The PDK used here is IHP SG13G2 with a modified .lib file: the timing, capacitance and power values were changed, while the .lef, .gds and wire RC files are unchanged. All results below are for the modified .lib, and differ from what the original PDK gives.

[src/rtl/sharpness_mc_pkg.sv]
// Shared types and constants for the multi-channel sharpening stage.
// Latency: n/a (declarations only).
// Backpressure: n/a.
package sharpness_mc_pkg;

  localparam int SHP_LAT = 4;

  typedef enum logic [1:0] {
    ST_EMPTY = 2'd0,
    ST_ONE   = 2'd1,
    ST_RUN   = 2'd2,
    ST_FLUSH = 2'd3
  } win_state_t;

endpackage

[src/rtl/sharpness_mc_sharp_ch_pipe.sv]
// One channel of the sharpening datapath: Laplacian, coring, gain, add-back with clamp.
// Latency: 4 cycles from taps to out, every stage registered.
// Backpressure: none; a new tap set may enter every cycle.
module sharp_ch_pipe
  import sharpness_mc_pkg::*;
#(
  parameter int DATA_W    = 12,
  parameter int GAIN_W    = 12,
  parameter int GAIN_FRAC = 10,
  parameter int CORE_W    = 8
) (
  input  logic              clk,
  input  logic              rst_n,
  input  logic              clr,
  input  logic              sel,
  input  logic              bidir,
  input  logic [DATA_W-1:0] prev,
  input  logic [DATA_W-1:0] curr,
  input  logic [DATA_W-1:0] next,
  input  logic [GAIN_W-1:0] gain,
  input  logic [CORE_W-1:0] core,
  output logic [DATA_W-1:0] out
);

  localparam int LW = DATA_W + 3;
  localparam int PW = DATA_W + GAIN_W + 3;
  localparam int CW = PW - GAIN_FRAC;
  localparam int SW = CW + 1;
  localparam logic signed [SW-1:0] MAXV = SW'((1 << DATA_W) - 1);

  logic signed [LW-1:0] lap_c, lap1, mag, core_x, lap_cor, lap2;
  logic signed [PW-1:0] prod;
  logic signed [CW-1:0] corr_c, corr3;
  logic signed [SW-1:0] sum;
  logic [DATA_W-1:0]    curr1, curr2, curr3, out_c;

  always_comb begin
    lap_c = $signed({2'b00, curr, 1'b0}) - $signed({3'b000, prev}) - $signed({3'b000, next});
    if (sel || (!bidir && lap_c[LW-1])) lap_c = '0;

    core_x = $signed({{(LW-CORE_W){1'b0}}, core});
    mag    = lap1[LW-1] ? -lap1 : lap1;
    if (mag <= core_x)   lap_cor = '0;
    else if (lap1[LW-1]) lap_cor = lap1 + core_x;
    else                 lap_cor = lap1 - core_x;

    // arithmetic shift floors toward minus infinity for negative corrections
    prod   = PW'(lap2) * $signed({{(PW-GAIN_W){1'b0}}, gain});
    corr_c = CW'(prod >>> GAIN_FRAC);

    sum = $signed({{(SW-DATA_W){1'b0}}, curr3}) + SW'(corr3);
    if (sum[SW-1])      out_c = '0;
    else if (sum > MAXV) out_c = '1;
    else                 out_c = sum[DATA_W-1:0];
  end

  always_ff @(posedge clk or negedge rst_n) begin
    if (!rst_n) begin
      lap1  <= '0;
      lap2  <= '0;
      corr3 <= '0;
      curr1 <= '0;
      curr2 <= '0;
      curr3 <= '0;
      out   <= '0;
    end else if (clr) begin
      lap1  <= '0;
      lap2  <= '0;
      corr3 <= '0;
      curr1 <= '0;
      curr2 <= '0;
      curr3 <= '0;
      out   <= '0;
    end else begin
      lap1  <= lap_c;
      curr1 <= curr;
      lap2  <= lap_cor;
      curr2 <= curr1;
      corr3 <= corr_c;
      curr3 <= curr2;
      out   <= out_c;
    end
  end

endmodule

[src/rtl/sharpness_mc.sv]
// Multi-channel unsharp-mask sharpener with its own 3-tap window and edge replication.
// Latency: 4 cycles from window issue to shp_out_vld.
// Backpressure: none; results drain across line gaps, i_vs low clears everything but shadows.
module sharpness_mc
  import sharpness_mc_pkg::*;
#(
  parameter int N_CH      = 3,
  parameter int DATA_W    = 12,
  parameter int GAIN_W    = 12,
  parameter int GAIN_FRAC = 10,
  parameter int CORE_W    = 8
) (
  input  logic                     clk,
  input  logic                     rst_n,
  input  logic                     i_hs,
  input  logic                     i_vs,
  input  logic                     shp_en,
  input  logic                     shp_sel,
  input  logic                     shp_bidir,
  input  logic [N_CH*DATA_W-1:0]   shp_in,
  input  logic [N_CH*GAIN_W-1:0]   shp_gain,
  input  logic [CORE_W-1:0]        shp_core,
  output logic [N_CH*DATA_W-1:0]   shp_out,
  output logic                     shp_out_vld
);

  localparam int PXW = N_CH * DATA_W;

  win_state_t               state;
  logic                     hs_d, clr, hs_fall, iss;
  logic [PXW-1:0]           prev_px, curr_px, iss_prev, iss_curr, iss_next;
  logic [N_CH*GAIN_W-1:0]   gain_sh;
  logic [CORE_W-1:0]        core_sh;
  logic [SHP_LAT-1:0]       vld_sr;

  assign clr         = !i_vs;
  assign hs_fall     = hs_d && !i_hs;
  assign shp_out_vld = vld_sr[SHP_LAT-1];

  // The flush issue happens on the edge-detect cycle itself; ONE has no real prev, so curr is replicated.
  always_comb begin
    iss      = 1'b0;
    iss_prev = curr_px;
    iss_curr = curr_px;
    iss_next = shp_in;
    if (i_vs) begin
      if (hs_fall) begin
        iss      = (state == ST_ONE) || (state == ST_RUN);
        iss_next = curr_px;
        if (state == ST_RUN) iss_prev = prev_px;
      end else if (shp_en) begin
        iss = (state == ST_ONE) || (state == ST_RUN);
        if (state == ST_RUN) iss_prev = prev_px;
      end
    end
  end

  always_ff @(posedge clk or negedge rst_n) begin
    if (!rst_n) begin
      state   <= ST_EMPTY;
      hs_d    <= 1'b0;
      prev_px <= '0;
      curr_px <= '0;
      vld_sr  <= '0;
      gain_sh <= '0;
      core_sh <= '0;
    end else if (clr) begin
      state   <= ST_EMPTY;
      hs_d    <= 1'b0;
      prev_px <= '0;
      curr_px <= '0;
      vld_sr  <= '0;
      gain_sh <= shp_gain;
      core_sh <= shp_core;
    end else begin
      hs_d   <= i_hs;
      vld_sr <= {vld_sr[SHP_LAT-2:0], iss};
      if (hs_fall) begin
        state <= ST_EMPTY;
      end else if (shp_en) begin
        case (state)
          ST_EMPTY: begin
            curr_px <= shp_in;
            state   <= ST_ONE;
          end
          ST_ONE, ST_RUN: begin
            prev_px <= curr_px;
            curr_px <= shp_in;
            state   <= ST_RUN;
          end
          default: state <= ST_EMPTY;
        endcase
      end
    end
  end

  for (genvar c = 0; c < N_CH; c++) begin : g_ch
    sharp_ch_pipe #(
      .DATA_W    (DATA_W),
      .GAIN_W    (GAIN_W),
      .GAIN_FRAC (GAIN_FRAC),
      .CORE_W    (CORE_W)
    ) u_pipe (
      .clk   (clk),
      .rst_n (rst_n),
      .clr   (clr),
      .sel   (shp_sel),
      .bidir (shp_bidir),
      .prev  (iss_prev[c*DATA_W +: DATA_W]),
      .curr  (iss_curr[c*DATA_W +: DATA_W]),
      .next  (iss_next[c*DATA_W +: DATA_W]),
      .gain  (gain_sh[c*GAIN_W +: GAIN_W]),
      .core  (core_sh),
      .out   (shp_out[c*DATA_W +: DATA_W])
    );
  end

endmodule

[config.mk]
export PLATFORM = ihp-sg13g2
export DESIGN_NAME = sharpness_mc
export DESIGN_NICKNAME = d
export VERILOG_FILES = /design/src/rtl/sharpness_mc_pkg.sv /design/src/rtl/sharpness_mc_sharp_ch_pipe.sv /design/src/rtl/sharpness_mc.sv
export SDC_FILE = /design/constraint.sdc
export NUM_CORES = 2
export LEC_CHECK = 0
export BUFFER_PORTS_ARGS = -buffer_cell sg13g2_buf_2
export CORE_ASPECT_RATIO = 1.4
export CORE_MARGIN = 20
export CORE_UTILIZATION = 66
export CTS_BUF_LIST = sg13g2_buf_16
export DETAILED_ROUTE_END_ITERATION = 12
export LIB_FILES = /design/modified/sg13g2_stdcell_typ_1p20V_25C.lib
export PLACE_DENSITY = 0.87
export SLEW_MARGIN = 20
export SYNTH_ARGS = -nofsm -noshare
export SYNTH_HDL_FRONTEND = slang
export SYNTH_HIERARCHICAL = 1
export SYNTH_SLANG_ARGS = --single-unit
export TNS_END_PERCENT = 30
[constraint.sdc]
create_clock -name clk -period 6.4 [get_ports clk]
set_clock_uncertainty 0.2 [all_clocks]
set_input_delay 0.32 -clock clk [delete_from_list [all_inputs] [get_ports clk]]
set_output_delay 0.32 -clock clk [all_outputs]
set_load 0.02 [all_outputs]
[ihp-sg13g2_excerpts/config.mk]
# From ihp-sg13g2/config.mk (excerpt)
# The design's config.mk overrides what is set with ?=.
export DONT_USE_CELLS += \
sg13g2_lgcp_1 \
sg13g2_sighold \
sg13g2_slgcp_1 \
sg13g2_dfrbp_2
export MIN_ROUTING_LAYER    ?= Metal2
export MAX_ROUTING_LAYER    ?= Metal5
[ihp-sg13g2_excerpts/tech.lef]
# From ihp-sg13g2/lef/sg13g2_tech.lef (excerpt)
LAYER Metal2
  TYPE ROUTING ;
  DIRECTION VERTICAL ;
  PITCH 0.48 ;
  WIDTH 0.20 ;
END Metal2
LAYER Metal3
  TYPE ROUTING ;
  DIRECTION HORIZONTAL ;
  PITCH 0.42 ;
  WIDTH 0.20 ;
END Metal3
LAYER Metal4
  TYPE ROUTING ;
  DIRECTION VERTICAL ;
  PITCH 0.48 ;
  WIDTH 0.20 ;
END Metal4
LAYER Metal5
  TYPE ROUTING ;
  DIRECTION HORIZONTAL ;
  PITCH 0.42 ;
  WIDTH 0.20 ;
END Metal5
# From ihp-sg13g2/lef/sg13g2_stdcell.lef (excerpt)
SITE CoreSite
  CLASS CORE ;
  SIZE 0.48 BY 3.78 ;
END CoreSite
[ihp-sg13g2_excerpts/setRC.tcl]
# From ihp-sg13g2/setRC.tcl (excerpt)
# kohm/um and pF/um, for estimates until the routed wires are extracted.
set_layer_rc -layer Metal2 -resistance 2.53519E-03 -capacitance 1.69121E-04
set_layer_rc -layer Metal3 -resistance 1.54329E-03 -capacitance 1.82832E-04
set_layer_rc -layer Metal4 -resistance 6.31424E-04 -capacitance 1.66454E-04
set_layer_rc -layer Metal5 -resistance 6.84051E-04 -capacitance 8.57431E-05
set_wire_rc -signal -resistance 2.07259E-03 -capacitance 1.73072E-04
set_wire_rc -clock -resistance 2.48603E-03 -capacitance 1.44812E-04
[ihp-sg13g2_excerpts/modified/cells.lib]
/* modified .lib: these are not the original PDK's values */
/* An excerpt, not the whole library; the values are the modified ones that the flow read. Cells:
   for some kinds of gate, the type with the most instances after synthesis. Some cells of the worst
   setup path after layout are included. Some of that path's arcs have their delay table, with only
   the index points near the path's slews and loads. Where several tables fit an arc's edges, the
   slowest sets its delay; tables that set no delay on this path are left out. Further tables are
   examples, with their first few index points only. Other cells, attributes and tables are omitted.
   */
/* /design/modified/sg13g2_stdcell_typ_1p20V_25C.lib (modified) */
library (sg13g2_stdcell_typ_1p20V_25C) {
  delay_model : table_lookup;
  capacitive_load_unit (1,pf);
  leakage_power_unit : "1pW";
  time_unit : "1ns";
  voltage_unit : "1V";
  input_threshold_pct_fall : 50;
  input_threshold_pct_rise : 50;
  nom_voltage : 1.2;
  output_threshold_pct_fall : 50;
  output_threshold_pct_rise : 50;
  slew_lower_threshold_pct_fall : 20;
  slew_lower_threshold_pct_rise : 20;
  slew_upper_threshold_pct_fall : 80;
  slew_upper_threshold_pct_rise : 80;
  power_lut_template (POWER_7x7ds1) {
    variable_1 : input_transition_time;
    variable_2 : total_output_net_capacitance;
  }
  lu_table_template (TIMING_DELAY_7x7ds1) {
    variable_1 : input_net_transition;
    variable_2 : total_output_net_capacitance;
  }
  power_lut_template (passive_POWER_7x1ds1) {
    variable_1 : input_transition_time;
  }
  cell (sg13g2_a21oi_1) {
    area : 9.072;
    cell_leakage_power : 162.557;
    pin (Y) {
      direction : "output";
      function : "!((A1*A2)+B1)";
      max_capacitance : 0.3;
    }
    pin (A1) {
      direction : "input";
      capacitance : 0.00289336;
    }
    pin (A2) {
      direction : "input";
      capacitance : 0.00292751;
    }
    pin (B1) {
      direction : "input";
      capacitance : 0.00276316;
    }
  }
  cell (sg13g2_a21oi_2) {
    area : 14.5152;
    pin (Y) {
      direction : "output";
      function : "!((A1*A2)+B1)";
      max_capacitance : 0.6;
      timing () {
        related_pin : "A2";
        timing_sense : negative_unate;
        timing_type : combinational;
        cell_rise (TIMING_DELAY_7x7ds1) {
          index_1 ("0.0186, 0.0966, 0.174");
          index_2 ("0.001, 0.0468, 0.078");
          values ( \
            "0.0586447, 0.213581, 0.317461", \
            "0.0903309, 0.251684, 0.35571", \
            "0.108715, 0.283695, 0.388784" \
          );
        }
      }
    }
    pin (A1) {
      direction : "input";
      capacitance : 0.00558052;
    }
    pin (A2) {
      direction : "input";
      capacitance : 0.00583707;
    }
    pin (B1) {
      direction : "input";
      capacitance : 0.00541451;
    }
  }
  cell (sg13g2_and2_1) {
    area : 9.072;
    cell_leakage_power : 178.893;
    pin (X) {
      direction : "output";
      function : "(A*B)";
      max_capacitance : 0.3;
      timing () {
        related_pin : "A";
        timing_sense : positive_unate;
        timing_type : combinational;
        cell_rise (TIMING_DELAY_7x7ds1) {
          index_1 ("0.0186, 0.0966");
          index_2 ("0.001, 0.0234, 0.039");
          values ( \
            "0.0503861, 0.102662, 0.135877", \
            "0.0748503, 0.127866, 0.161023" \
          );
        }
      }
    }
    pin (A) {
      direction : "input";
      capacitance : 0.00223745;
    }
    pin (B) {
      direction : "input";
      capacitance : 0.00223179;
    }
  }
  cell (sg13g2_buf_1) {
    area : 7.2576;
    cell_leakage_power : 137.896;
    pin (X) {
      direction : "output";
      function : "A";
      max_capacitance : 0.3;
    }
    pin (A) {
      direction : "input";
      capacitance : 0.00160701;
    }
  }
  cell (sg13g2_buf_2) {
    area : 9.072;
    pin (X) {
      direction : "output";
      function : "A";
      max_capacitance : 0.6;
      timing () {
        related_pin : "A";
        timing_sense : positive_unate;
        timing_type : combinational;
        cell_fall (TIMING_DELAY_7x7ds1) {
          index_1 ("0.0186, 0.0966");
          index_2 ("0.001, 0.0468");
          values ( \
            "0.0677629, 0.13605", \
            "0.108035, 0.177765" \
          );
        }
      }
    }
    pin (A) {
      direction : "input";
      capacitance : 0.00185967;
    }
  }
  cell (sg13g2_dfrbpq_1) {
    area : 48.9888;
    cell_leakage_power : 888.298;
    pin (Q) {
      direction : "output";
      function : "IQ";
      max_capacitance : 0.3;
      timing () {
        related_pin : "CLK";
        timing_sense : non_unate;
        timing_type : rising_edge;
        cell_rise (TIMING_DELAY_7x7ds1) {
          index_1 ("0.0186, 0.0966, 0.174");
          index_2 ("0.001, 0.0234, 0.039");
          values ( \
            "0.153186, 0.217125, 0.259575", \
            "0.190005, 0.254508, 0.297071", \
            "0.215161, 0.279545, 0.322098" \
          );
        }
      }
    }
    pin (CLK) {
      direction : "input";
      capacitance : 0.00210496;
      internal_power () {
        rise_power (passive_POWER_7x1ds1) {
          index_1 ("0.0186, 0.0966, 0.174");
          values ( \
            "0.0160179, 0.0154577, 0.015496" \
          );
        }
      }
    }
    pin (D) {
      direction : "input";
      capacitance : 0.00107891;
    }
    pin (RESET_B) {
      direction : "input";
      capacitance : 0.00386586;
    }
    ff (IQ,IQN) {
      clear : "RESET_B'";
      clocked_on : "CLK";
      next_state : "D";
    }
  }
  cell (sg13g2_inv_1) {
    area : 5.4432;
    cell_leakage_power : 115.926;
    pin (Y) {
      direction : "output";
      function : "!(A)";
      max_capacitance : 0.3;
      timing () {
        related_pin : "A";
        timing_sense : negative_unate;
        timing_type : combinational;
        cell_rise (TIMING_DELAY_7x7ds1) {
          index_1 ("0.0186, 0.0966");
          index_2 ("0.001, 0.0234, 0.039");
          values ( \
            "0.0203591, 0.0840479, 0.126856", \
            "0.0394351, 0.126105, 0.170619" \
          );
        }
      }
    }
    pin (A) {
      direction : "input";
      capacitance : 0.00189252;
    }
  }
  cell (sg13g2_mux2_1) {
    area : 18.144;
    cell_leakage_power : 241.412;
    pin (X) {
      direction : "output";
      function : "(!S*A0)+(S*A1)";
      max_capacitance : 0.3;
      timing () {
        related_pin : "S";
        timing_sense : positive_unate;
        timing_type : combinational;
        when : "(!A0 * A1)";
        cell_rise (TIMING_DELAY_7x7ds1) {
          index_1 ("0.174, 0.3294");
          index_2 ("0.0234, 0.039, 0.0648");
          values ( \
            "0.134999, 0.163525, 0.210243", \
            "0.159064, 0.187663, 0.234456" \
          );
        }
      }
    }
    pin (A0) {
      direction : "input";
      capacitance : 0.00214102;
    }
    pin (A1) {
      direction : "input";
      capacitance : 0.00222115;
    }
    pin (S) {
      direction : "input";
      capacitance : 0.00388874;
    }
  }
  cell (sg13g2_nand2_1) {
    area : 7.2576;
    cell_leakage_power : 114.556;
    pin (Y) {
      direction : "output";
      function : "!(A*B)";
      max_capacitance : 0.3;
      internal_power () {
        related_pin : "B";
        rise_power (POWER_7x7ds1) {
          index_1 ("0.0186, 0.0966");
          index_2 ("0.001, 0.0234");
          values ( \
            "0.00326086, 0.00350749", \
            "0.00300584, 0.00327993" \
          );
        }
      }
    }
    pin (A) {
      direction : "input";
      capacitance : 0.00213559;
    }
    pin (B) {
      direction : "input";
      capacitance : 0.00220381;
    }
  }
  cell (sg13g2_nand2_2) {
    area : 10.8864;
    pin (Y) {
      direction : "output";
      function : "!(A*B)";
      max_capacitance : 0.6;
      timing () {
        related_pin : "B";
        timing_sense : negative_unate;
        timing_type : combinational;
        cell_rise (TIMING_DELAY_7x7ds1) {
          index_1 ("0.0186, 0.0966, 0.174");
          index_2 ("0.001, 0.0468");
          values ( \
            "0.0265817, 0.0975507", \
            "0.0526745, 0.144184", \
            "0.0660954, 0.18149" \
          );
        }
      }
    }
    pin (A) {
      direction : "input";
      capacitance : 0.0041378;
    }
    pin (B) {
      direction : "input";
      capacitance : 0.00422772;
    }
  }
  cell (sg13g2_nor2_1) {
    area : 7.2576;
    cell_leakage_power : 146.775;
    pin (Y) {
      direction : "output";
      function : "!(A+B)";
      max_capacitance : 0.3;
    }
    pin (A) {
      direction : "input";
      capacitance : 0.00209807;
    }
    pin (B) {
      direction : "input";
      capacitance : 0.00201415;
    }
  }
  cell (sg13g2_nor3_1) {
    area : 9.072;
    pin (Y) {
      direction : "output";
      function : "!(A+B+C)";
      max_capacitance : 0.3;
      timing () {
        related_pin : "A";
        timing_sense : negative_unate;
        timing_type : combinational;
        cell_fall (TIMING_DELAY_7x7ds1) {
          index_1 ("0.174, 0.3294, 0.6408");
          index_2 ("0.001, 0.0234");
          values ( \
            "0.0813557, 0.169874", \
            "0.107985, 0.227527", \
            "0.143737, 0.311784" \
          );
        }
      }
    }
    pin (A) {
      direction : "input";
      capacitance : 0.00207758;
    }
    pin (B) {
      direction : "input";
      capacitance : 0.00208536;
    }
    pin (C) {
      direction : "input";
      capacitance : 0.00200014;
    }
  }
  cell (sg13g2_o21ai_1) {
    area : 9.072;
    cell_leakage_power : 168.431;
    pin (Y) {
      direction : "output";
      function : "!((A1+A2)*B1)";
      max_capacitance : 0.3;
      timing () {
        related_pin : "A1";
        timing_sense : negative_unate;
        timing_type : combinational;
        cell_rise (TIMING_DELAY_7x7ds1) {
          index_1 ("0.0186, 0.0966, 0.174");
          index_2 ("0.001, 0.0234, 0.039");
          values ( \
            "0.0621626, 0.207973, 0.307815", \
            "0.0886739, 0.23811, 0.338215", \
            "0.105912, 0.263901, 0.364373" \
          );
        }
      }
    }
    pin (A1) {
      direction : "input";
      capacitance : 0.00279839;
    }
    pin (A2) {
      direction : "input";
      capacitance : 0.0027727;
    }
    pin (B1) {
      direction : "input";
      capacitance : 0.00266399;
    }
  }
  cell (sg13g2_or2_1) {
    area : 9.072;
    cell_leakage_power : 113.746;
    pin (X) {
      direction : "output";
      function : "(A+B)";
      max_capacitance : 0.3;
    }
    pin (A) {
      direction : "input";
      capacitance : 0.00199969;
    }
    pin (B) {
      direction : "input";
      capacitance : 0.00186067;
    }
  }
  cell (sg13g2_or3_1) {
    area : 12.7008;
    pin (X) {
      direction : "output";
      function : "(A+B+C)";
      max_capacitance : 0.3;
      timing () {
        related_pin : "A";
        timing_sense : positive_unate;
        timing_type : combinational;
        cell_fall (TIMING_DELAY_7x7ds1) {
          index_1 ("0.0966, 0.174");
          index_2 ("0.001, 0.0234");
          values ( \
            "0.129578, 0.190408", \
            "0.14485, 0.206638" \
          );
        }
      }
    }
    pin (A) {
      direction : "input";
      capacitance : 0.00210133;
    }
    pin (B) {
      direction : "input";
      capacitance : 0.00204738;
    }
    pin (C) {
      direction : "input";
      capacitance : 0.00194649;
    }
  }
  cell (sg13g2_xnor2_1) {
    area : 14.5152;
    cell_leakage_power : 190.872;
    pin (Y) {
      direction : "output";
      function : "!(A^B)";
      max_capacitance : 0.3;
      internal_power () {
        related_pin : "B";
        rise_power (POWER_7x7ds1) {
          index_1 ("0.0186, 0.0966");
          index_2 ("0.001, 0.0234, 0.039");
          values ( \
            "0.00962514, 0.00958514, 0.00936677", \
            "0.00921714, 0.0094079, 0.00936154" \
          );
        }
      }
    }
    pin (A) {
      direction : "input";
      capacitance : 0.00404769;
    }
    pin (B) {
      direction : "input";
      capacitance : 0.00366358;
    }
  }
  cell (sg13g2_xor2_1) {
    area : 14.5152;
    pin (X) {
      direction : "output";
      function : "(A^B)";
      max_capacitance : 0.3;
      timing () {
        related_pin : "A";
        timing_sense : non_unate;
        timing_type : combinational;
        cell_rise (TIMING_DELAY_7x7ds1) {
          index_1 ("0.0186, 0.0966, 0.174");
          index_2 ("0.001, 0.0234");
          values ( \
            "0.0640116, 0.207827", \
            "0.0952002, 0.243906", \
            "0.114287, 0.274277" \
          );
        }
      }
    }
    pin (A) {
      direction : "input";
      capacitance : 0.00413659;
    }
    pin (B) {
      direction : "input";
      capacitance : 0.00369764;
    }
  }
}
The following results are with the modified .lib, not the original.
After elaboration in Yosys (flattened, before gate mapping)
Cells that the tools add are included.
Widths: inputs -> output; s select.

cells by class
  muxes and demuxes = 61
  reduce and logical (&&, ||, !) cells = 15
  eq/ne operators = 7
  magnitude comparators = 6
  multipliers = 3
  $add $sub $neg = 18

operators by type and width
  kind                  number
  $mux 36               14
  $mux 15               18
  $mux 12               18
  $mul 15x13->27        3
  $add 13x17->18        3
  $gt 18x13->1 const B  3
  $mux 17               3
  $add 15x9->15         3
  $le 15x9->1           3
  $neg 15->15           3
  $sub 15x13->15        3
  $sub 15x9->15         3
  $sub 13x12->14        3
  $mux 2                3
  $reduce_and 3->1      2
  $logic_and 1x1->1     4
  $logic_or 1x1->1      4
  $mux 4                1
  $ne 2x1->1 const B    2
  $ne 2x2->1 const B    2
  $pmux 2 s2            1
  $mux 1                3
  $ne 3x1->1 const B    1
  $reduce_or 3->1       1
  5 further kinds       6

word-level totals
  register bits = 408
  input port bits = 87

Depth between registers and ports, before layout
  depth after elaboration = 11
  mapped depth = 31
  depth with buffers taken out = 21

Cells and area by module
Netlist, hierarchy kept.

modules (own cells, without submodules)
  module         cells each  area each (um^2)  sequential area each (um^2)  times used
  sharp_ch_pipe  2295        27138.7           4604.9                       3
  sharpness_mc   530         11643.0           6025.6                       1

Worst setup path after synthesis
No wires, ideal clock.

  path kind = in2reg
  start point = input i_hs
  end point = register g_ch[1].u_pipe.lap1[11]
  buffers on the path = 8
  slack = 2.869 ns
  library setup time = 0.118 ns
  stages = 29
  data arrival time = 3.213 ns
  required time = 6.082 ns
  cells stage by stage = nand2b_1 buf_8 a21oi_2 buf_8 buf_8 mux2_1 buf_4 nand2_1 a221oi_1 o21ai_1 a21o_1 xor2_1 nand3_1 a221oi_1 nor3_1 o21ai_1 buf_2 a21oi_1 o21ai_1 a22oi_1 or3_1 buf_4 nand2_2 a21oi_1 nor3_1 o21ai_1 buf_4 buf_4 nor2_1

between the ends
  word-level cells in the longest chain between the ends = 10
  elaborated cells on any way between the ends = 12
  those cells by class = 2 x add/sub; 6 x mux; 4 x reduce/logical

RTL lines
  what                  line                              RTL
  start, declared       sharpness_mc.sv:15                input logic i_hs,
  $logic_not 1->1 *     sharpness_mc.sv:37                assign hs_fall = hs_d && !i_hs;
  $logic_and 1x1->1 *   sharpness_mc.sv:37
  $mux 36 *             sharpness_mc.sv:47                if (hs_fall) begin
  $mux 36 *             sharpness_mc.sv:46                if (i_vs) begin
  net iss_prev[12]      sharpness_mc.sv:31                logic [PXW-1:0] prev_px, curr_px, iss_prev, iss_curr, iss_next;
  $sub 13x12->14 *      sharpness_mc_sharp_ch_pipe.sv:38  lap_c = $signed({2'b00, curr, 1'b0}) - $signed({3'b000, prev}) - $signed({3'b000, next});
  $sub 15x13->15 *      sharpness_mc_sharp_ch_pipe.sv:38
  $logic_and 1x1->1     sharpness_mc_sharp_ch_pipe.sv:39  if (sel || (!bidir && lap_c[LW-1])) lap_c = '0;
  $logic_or 1x1->1      sharpness_mc_sharp_ch_pipe.sv:39
  $mux 15 *             sharpness_mc_sharp_ch_pipe.sv:39
  $mux 15 *             sharpness_mc_sharp_ch_pipe.sv:66  end else if (clr) begin
  end signal, assigned  sharpness_mc_sharp_ch_pipe.sv:75  lap1 <= lap_c;
  end, declared         sharpness_mc_sharp_ch_pipe.sv:31  logic signed [LW-1:0] lap_c, lap1, mag, core_x, lap_cor, lap2;

Mark *: on every way through the listed nets, which the timed path passes. The rest lies on a longest branch.
A chain may end at the register's enable or synchronous reset.

Worst setup path after layout
  start point = input i_hs
  end point = register g_ch[2].u_pipe.lap1[8]

between the ends
  word-level cells in the longest chain between the ends = 10
  elaborated cells on any way between the ends = 12
  those cells by class = 2 x add/sub; 6 x mux; 4 x reduce/logical

RTL lines
  what                  line
  $logic_not 1->1 *     sharpness_mc.sv:37
  $logic_and 1x1->1 *   sharpness_mc.sv:37
  $mux 36 *             sharpness_mc.sv:47
  $mux 36 *             sharpness_mc.sv:46
  net iss_prev[24]      sharpness_mc.sv:31
  $sub 13x12->14 *      sharpness_mc_sharp_ch_pipe.sv:38
  $sub 15x13->15 *      sharpness_mc_sharp_ch_pipe.sv:38
  $logic_and 1x1->1     sharpness_mc_sharp_ch_pipe.sv:39
  $logic_or 1x1->1      sharpness_mc_sharp_ch_pipe.sv:39
  $mux 15 *             sharpness_mc_sharp_ch_pipe.sv:39
  $mux 15 *             sharpness_mc_sharp_ch_pipe.sv:66
  end signal, assigned  sharpness_mc_sharp_ch_pipe.sv:75
  end, declared         sharpness_mc_sharp_ch_pipe.sv:31

Marked as above.

Cells and area after synthesis, for the excerpt's cell types
instances and area
  cell type         number  total area (um^2)
  nand2_1           954     6923.8
  xnor2_1           864     12541.1
  o21ai_1           690     6259.7
  nor2_1            645     4681.2
  buf_1             481     3490.9
  a21oi_1           443     4018.9
  dfrbpq_1          405     19840.5
  xor2_1            311     4514.2
  inv_1             215     1170.3
  and2_1            207     1877.9
  mux2_1            179     3247.8
  buf_2             154     1397.1
  or2_1             139     1261.0
  nor3_1            129     1170.3
  or3_1             42      533.4
  nand2_2           18      196.0
  a21oi_2           13      188.7
  other types (19)  1526    19746.6
  total             7415    93059.2

Slew, load and delay along the final worst setup path
Extracted parasitics: loads include the wires, and delays are computed at the effective capacitance, not at the whole load.

start of the path
  path kind = in2reg
  input arrival = 0.3200 ns

arcs
  cell type       arc       edges         input wire delay (ns)  input slew (ns)  fanout  output load (pF)  cell delay (ns)  arrival at the output (ns)
  dlygate4sd3_1   A to X    fall to fall  0.0000                 0.0000           1       0.0034            0.3962           0.7162
  buf_2           A to X    fall to fall  0.0000                 0.0421           2       0.0065            0.0882           0.8044
  nand2b_1        A_N to Y  fall to fall  0.0000                 0.0266           2       0.0147            0.1348           0.9392
  a21oi_2         A2 to Y   fall to rise  0.0002                 0.1033           4       0.0171            0.1489           1.0883
  buf_1           A to X    rise to rise  0.0003                 0.1271           6       0.0329            0.2039           1.2925
  buf_1           A to X    rise to rise  0.0002                 0.1554           7       0.0402            0.2355           1.5282
  mux2_1          S to X    rise to rise  0.0008                 0.1881           7       0.0260            0.1417           1.6707
  nand2_1         B to Y    rise to fall  0.0004                 0.0748           1       0.0071            0.0870           1.7581
  a221oi_1        B2 to Y   fall to rise  0.0001                 0.0625           3       0.0122            0.2579           2.0160
  o21ai_1         A2 to Y   rise to fall  0.0002                 0.2451           2       0.0077            0.1146           2.1308
  a21o_1          A2 to X   fall to fall  0.0001                 0.0742           3       0.0177            0.1970           2.3278
  xor2_1          A to X    fall to rise  0.0001                 0.0815           3       0.0117            0.1595           2.4874
  [2 not listed]  -         -             -                      -                -       -                 -                -
  nor3_1          A to Y    rise to fall  0.0001                 0.2743           1       0.0081            0.1330           3.0813
  o21ai_1         A2 to Y   fall to rise  0.0001                 0.0888           5       0.0276            0.2575           3.3390
  a21oi_1         A2 to Y   rise to fall  0.0002                 0.2746           1       0.0051            0.1530           3.4922
  o21ai_1         A1 to Y   fall to rise  0.0000                 0.1070           3       0.0134            0.1743           3.6665
  a22oi_1         A1 to Y   rise to fall  0.0001                 0.1548           2       0.0084            0.1502           3.8168
  or3_1           A to X    fall to fall  0.0001                 0.1062           5       0.0163            0.1730           3.9900
  nand2_2         B to Y    fall to rise  0.0002                 0.0608           3       0.0113            0.0592           4.0493
  a21oi_1         A2 to Y   rise to fall  0.0001                 0.0704           1       0.0034            0.0844           4.1338
  nor3_1          A to Y    fall to rise  0.0000                 0.0623           2       0.0070            0.1522           4.2860
  o21ai_1         A2 to Y   rise to fall  0.0001                 0.1300           7       0.0223            0.1631           4.4492
  buf_1           A to X    fall to fall  0.0001                 0.1396           8       0.0275            0.1810           4.6302
  nor2_1          A to Y    fall to rise  0.0001                 0.1021           1       0.0057            0.1006           4.7309

end of the path
  data arrival time = 4.7310 ns
  required time = 6.3777 ns
  slack = 1.6468 ns

The following results are with the modified .lib, not the original.
==> impl_results.md <==
- Critical path class: primary input to register
- Fin. Hold Viols: 0
- R2R depth: 24
- Most common cell after layout, fill and taps aside: nand2_1
- Worst Hold Path EP: vld_sr[2]$_DFF_PN0_
- Post-route setup TNS: 0 ns
- Yosys top cell by area: dfrbpq_1
- Largest regs: g_ch.u_pipe/corr3: 51 flops, g_ch.u_pipe/lap2: 45 flops, g_ch.u_pipe/lap1: 42 flops
- Number of flip-flops in the largest register: 51
- DRC: 0
- Launching point of the worst reg2reg path: state[1]$_DFFE_PN0P_
- Io pins: about 120
- Worst hold start: vld_sr[1]$_DFF_PN0_
- Routed wire length: between 150,000 and 200,000 um
- Num CTS Buffers: 60
- Die W: about 360 um
- DIE HEIGHT: slightly below 500 um
- Ratio of final minimum period to clock period: 0.743
- Crit end category: register
- Leakage Power: ~3500 nW
- Core box area: approximately 140,000 um^2
- Final Util: 0.661
- Total power: 21.6 mW
- Fraction of layout cells with a size suffix above 1: 0.0323
- Min Tclk post-route: between 4 and 5 ns
- CTS tree: built
- Cell count after synthesis: roughly 7,400
- Metal2 WL: a little under 100,000 um
- CTS max path bufs: 3
- Critical Path RT: 6.38 ns
- Max Slew Vio Count: 0
- Iteration-0 DRC count of the detailed router: 4,404
- Endpoints failing setup: 0
- Yosys cell types: 36
- Worst Setup Start Kind: primary input
- Hold Crit Depth: 1
- Highest routed metal layer: Metal5
- First-pass GRT wire length: 293,000 um
- Vias per inst: 6.84
- Synth-to-Final Area Change: -1.29%
- FMAX: 210 MHz
- Routed Antenna Nets: 0
- Vias in the first global route: around 45,000
- # nets final: 7,458
- Synthesized area per cell: around 13 um^2
- GRT overflow: 0
- Cell row count: 116
- Hold Path Class: register to register
- Crit path max fanout: 8
- Die Area: 173,000 um^2
- Slew headroom: 0.796
- Syn Nets: roughly 7,500
- Htree depth: 3
- Largest net degree at the start of global routing: 9
- Worst Path Buf+Inv: 5
- # Max-Cap Violations: 0
- Worst path slowest cell: dlygate4sd3_1
- Metal4 WL: 22,800 um
- PwrDens: about 230 nW/um^2
- VDD IR max: ~31 mV
- Clock root buffer: buf_16
- Clk slew on worst S/H paths: 0.03 ns
- DR pass1 iterations: 6
- Most frequent cells in the layout: 954 x nand2_1, 864 x xnor2_1, 690 x o21ai_1, 645 x nor2_1, 576 x buf_1
- Synth Register Bits: roughly 410
- Worst Max-Slew Pin Slew: 0.512 ns
- Critical path's largest stage delay: around 0.4 ns
- Number of antenna violations at the first check in global routing: 0
- Cell mode on critical path: o21ai_1
- Routed WL per cell: 25.3 um
- Placed inst area: just under 90,000 um^2
- Post-CTS Repair Setup Buffers: 0
- Tap Count: 0
- Seq/Total Area, Yosys: 0.213
- GRT Total Usage: 0.136
- Synth warn: 6
- Via count: roughly 50,000
- Status: complete, no violations
- Reg-to-reg critical path endpoint: g_ch[2].u_pipe/lap1[8]$_DFF_PN0_
- DP Wirelength: 146,000 um
- GP Congestion: about 0.53
- Crit path max-delay family: compound AO/OA/AOI/OAI gates
- Clock Latency Late Sink: roughly 0.31 ns
- DR WL Metal3: ~65,000 um
- Unrepaired setup endpoints after global routing: false
- Area contributors post-synth: dfrbpq_1 21%, xnor2_1 13%, nand2_1 7.4%, o21ai_1 6.7%, nor2_1 5.0%
- Clock sink count: 405
- Netlist Area Pre-Place: just over 90,000 um^2
- Crit path arrival time: roughly 4.7 ns
- Post-route cell area: 91,900 um^2
- R2R setup slack: about 1.9 ns
- Initial Util: 0.670
- Port Buffer Count: ~120
- Post-synth top area share: 0.213
- Pins over their fanout limit: 0
- Antenna diodes: 0
- Most flops, register: g_ch.u_pipe/corr3
## worst max-delay path by stage
stage,startpoint,endpoint,cells after the start
CTS,i_hs,g_ch[2].u_pipe/lap1[8]$_DFF_PN0_,26
global placement,g_ch[0].u_pipe/lap2[2]$_DFF_PN0_,g_ch[0].u_pipe/corr3[14]$_DFF_PN0_,21
global route,i_hs,g_ch[2].u_pipe/lap1[8]$_DFF_PN0_,26
floorplan,i_hs,g_ch[1].u_pipe/lap1[11]$_DFF_PN0_,29
finish,i_hs,g_ch[2].u_pipe/lap1[8]$_DFF_PN0_,26
detailed placement,i_vs,g_ch[2].u_pipe/lap1[8]$_DFF_PN0_,25
## metal layers
metal / track usage / vias up
Metal1: - / 24700
Metal2: 0.381 / 22700
Metal3: 0.166 / 3096
Metal4: 0.0219 / 30
Metal5: 0 / -
## repair_timing
item | 4_1_cts | 5_1_grt
hold buffers | 80 | 2
endpoints found under the hold margin | 80 | 2
gates resized for setup | 0 | 0
## power breakdown
group,switching [mW],total (mW),internal (mW)
clock network,0.652,2.17,1.52
registers,0.242,6.18,5.94
logic,6.65,13.2,6.57
## cell usage after synthesis
cell	count
dfrbpq_1	405
or4_1	12
nor3_1	129
a22oi_1	228
nor2_2	9
nor4_2	6
and4_1	24
or3_1	42
buf_16	37
nand2_1	954
inv_2	3
or2_1	139
a21oi_2	13
a221oi_1	99
nand3_1	123
mux2_1	179
and2_1	207
nand4_1	183
o21ai_1	690
buf_2	154
dlygate4sd2_1	1
nor2b_1	217
nand2b_1	157
a21oi_1	443
buf_4	92
a21o_1	129
inv_1	215
nand2_2	18
xor2_1	311
buf_1	481
xnor2_1	864
nor4_1	27
nor2_1	645
and3_1	26
nand3b_1	31
buf_8	122
## kinds of logic after synthesis
logic type / count (synthesis) / synth area share
simple gates: 2949 / 0.268
compound gates: 1602 / 0.172
xor+xnor: 1175 / 0.183
buf+inv: 1105 / 0.129
flops: 405 / 0.213
mux: 179 / 0.0349
## layout make-up
class | count | area [um^2]
clock buffers | 65 | 2950
fillers | 7018 | 47000
repair buffers | 781 | 6640
inverters | 218 | 1190
multi-input cells | 5905 | 61200
flip-flops and latches | 405 | 19800
clock inverters | 1 | 10.9
## through the flow
step	std cells	hold WS, ns	setup slack, ns
floorplan	7415	0.0270	2.87
global placement	7227	0.0317	2.23
detailed placement	7227	0.0357	2.05
CTS	7373	0.00334	1.94
global route	7375	0.0486	1.39
finish	7375	0.0467	1.65
## worst reg2reg max path, delay by kind of cell, from the launching register on
family,cells,stage delay [ns]
flip-flops,1,0.23
multiplexers,1,0.14
buffers and inverters,3,0.62
AO/OA/AOI/OAI,11,2.01
XOR/XNOR,1,0.16
AND/OR/NAND/NOR,8,1.02
(Power assumes the default switching activity.)
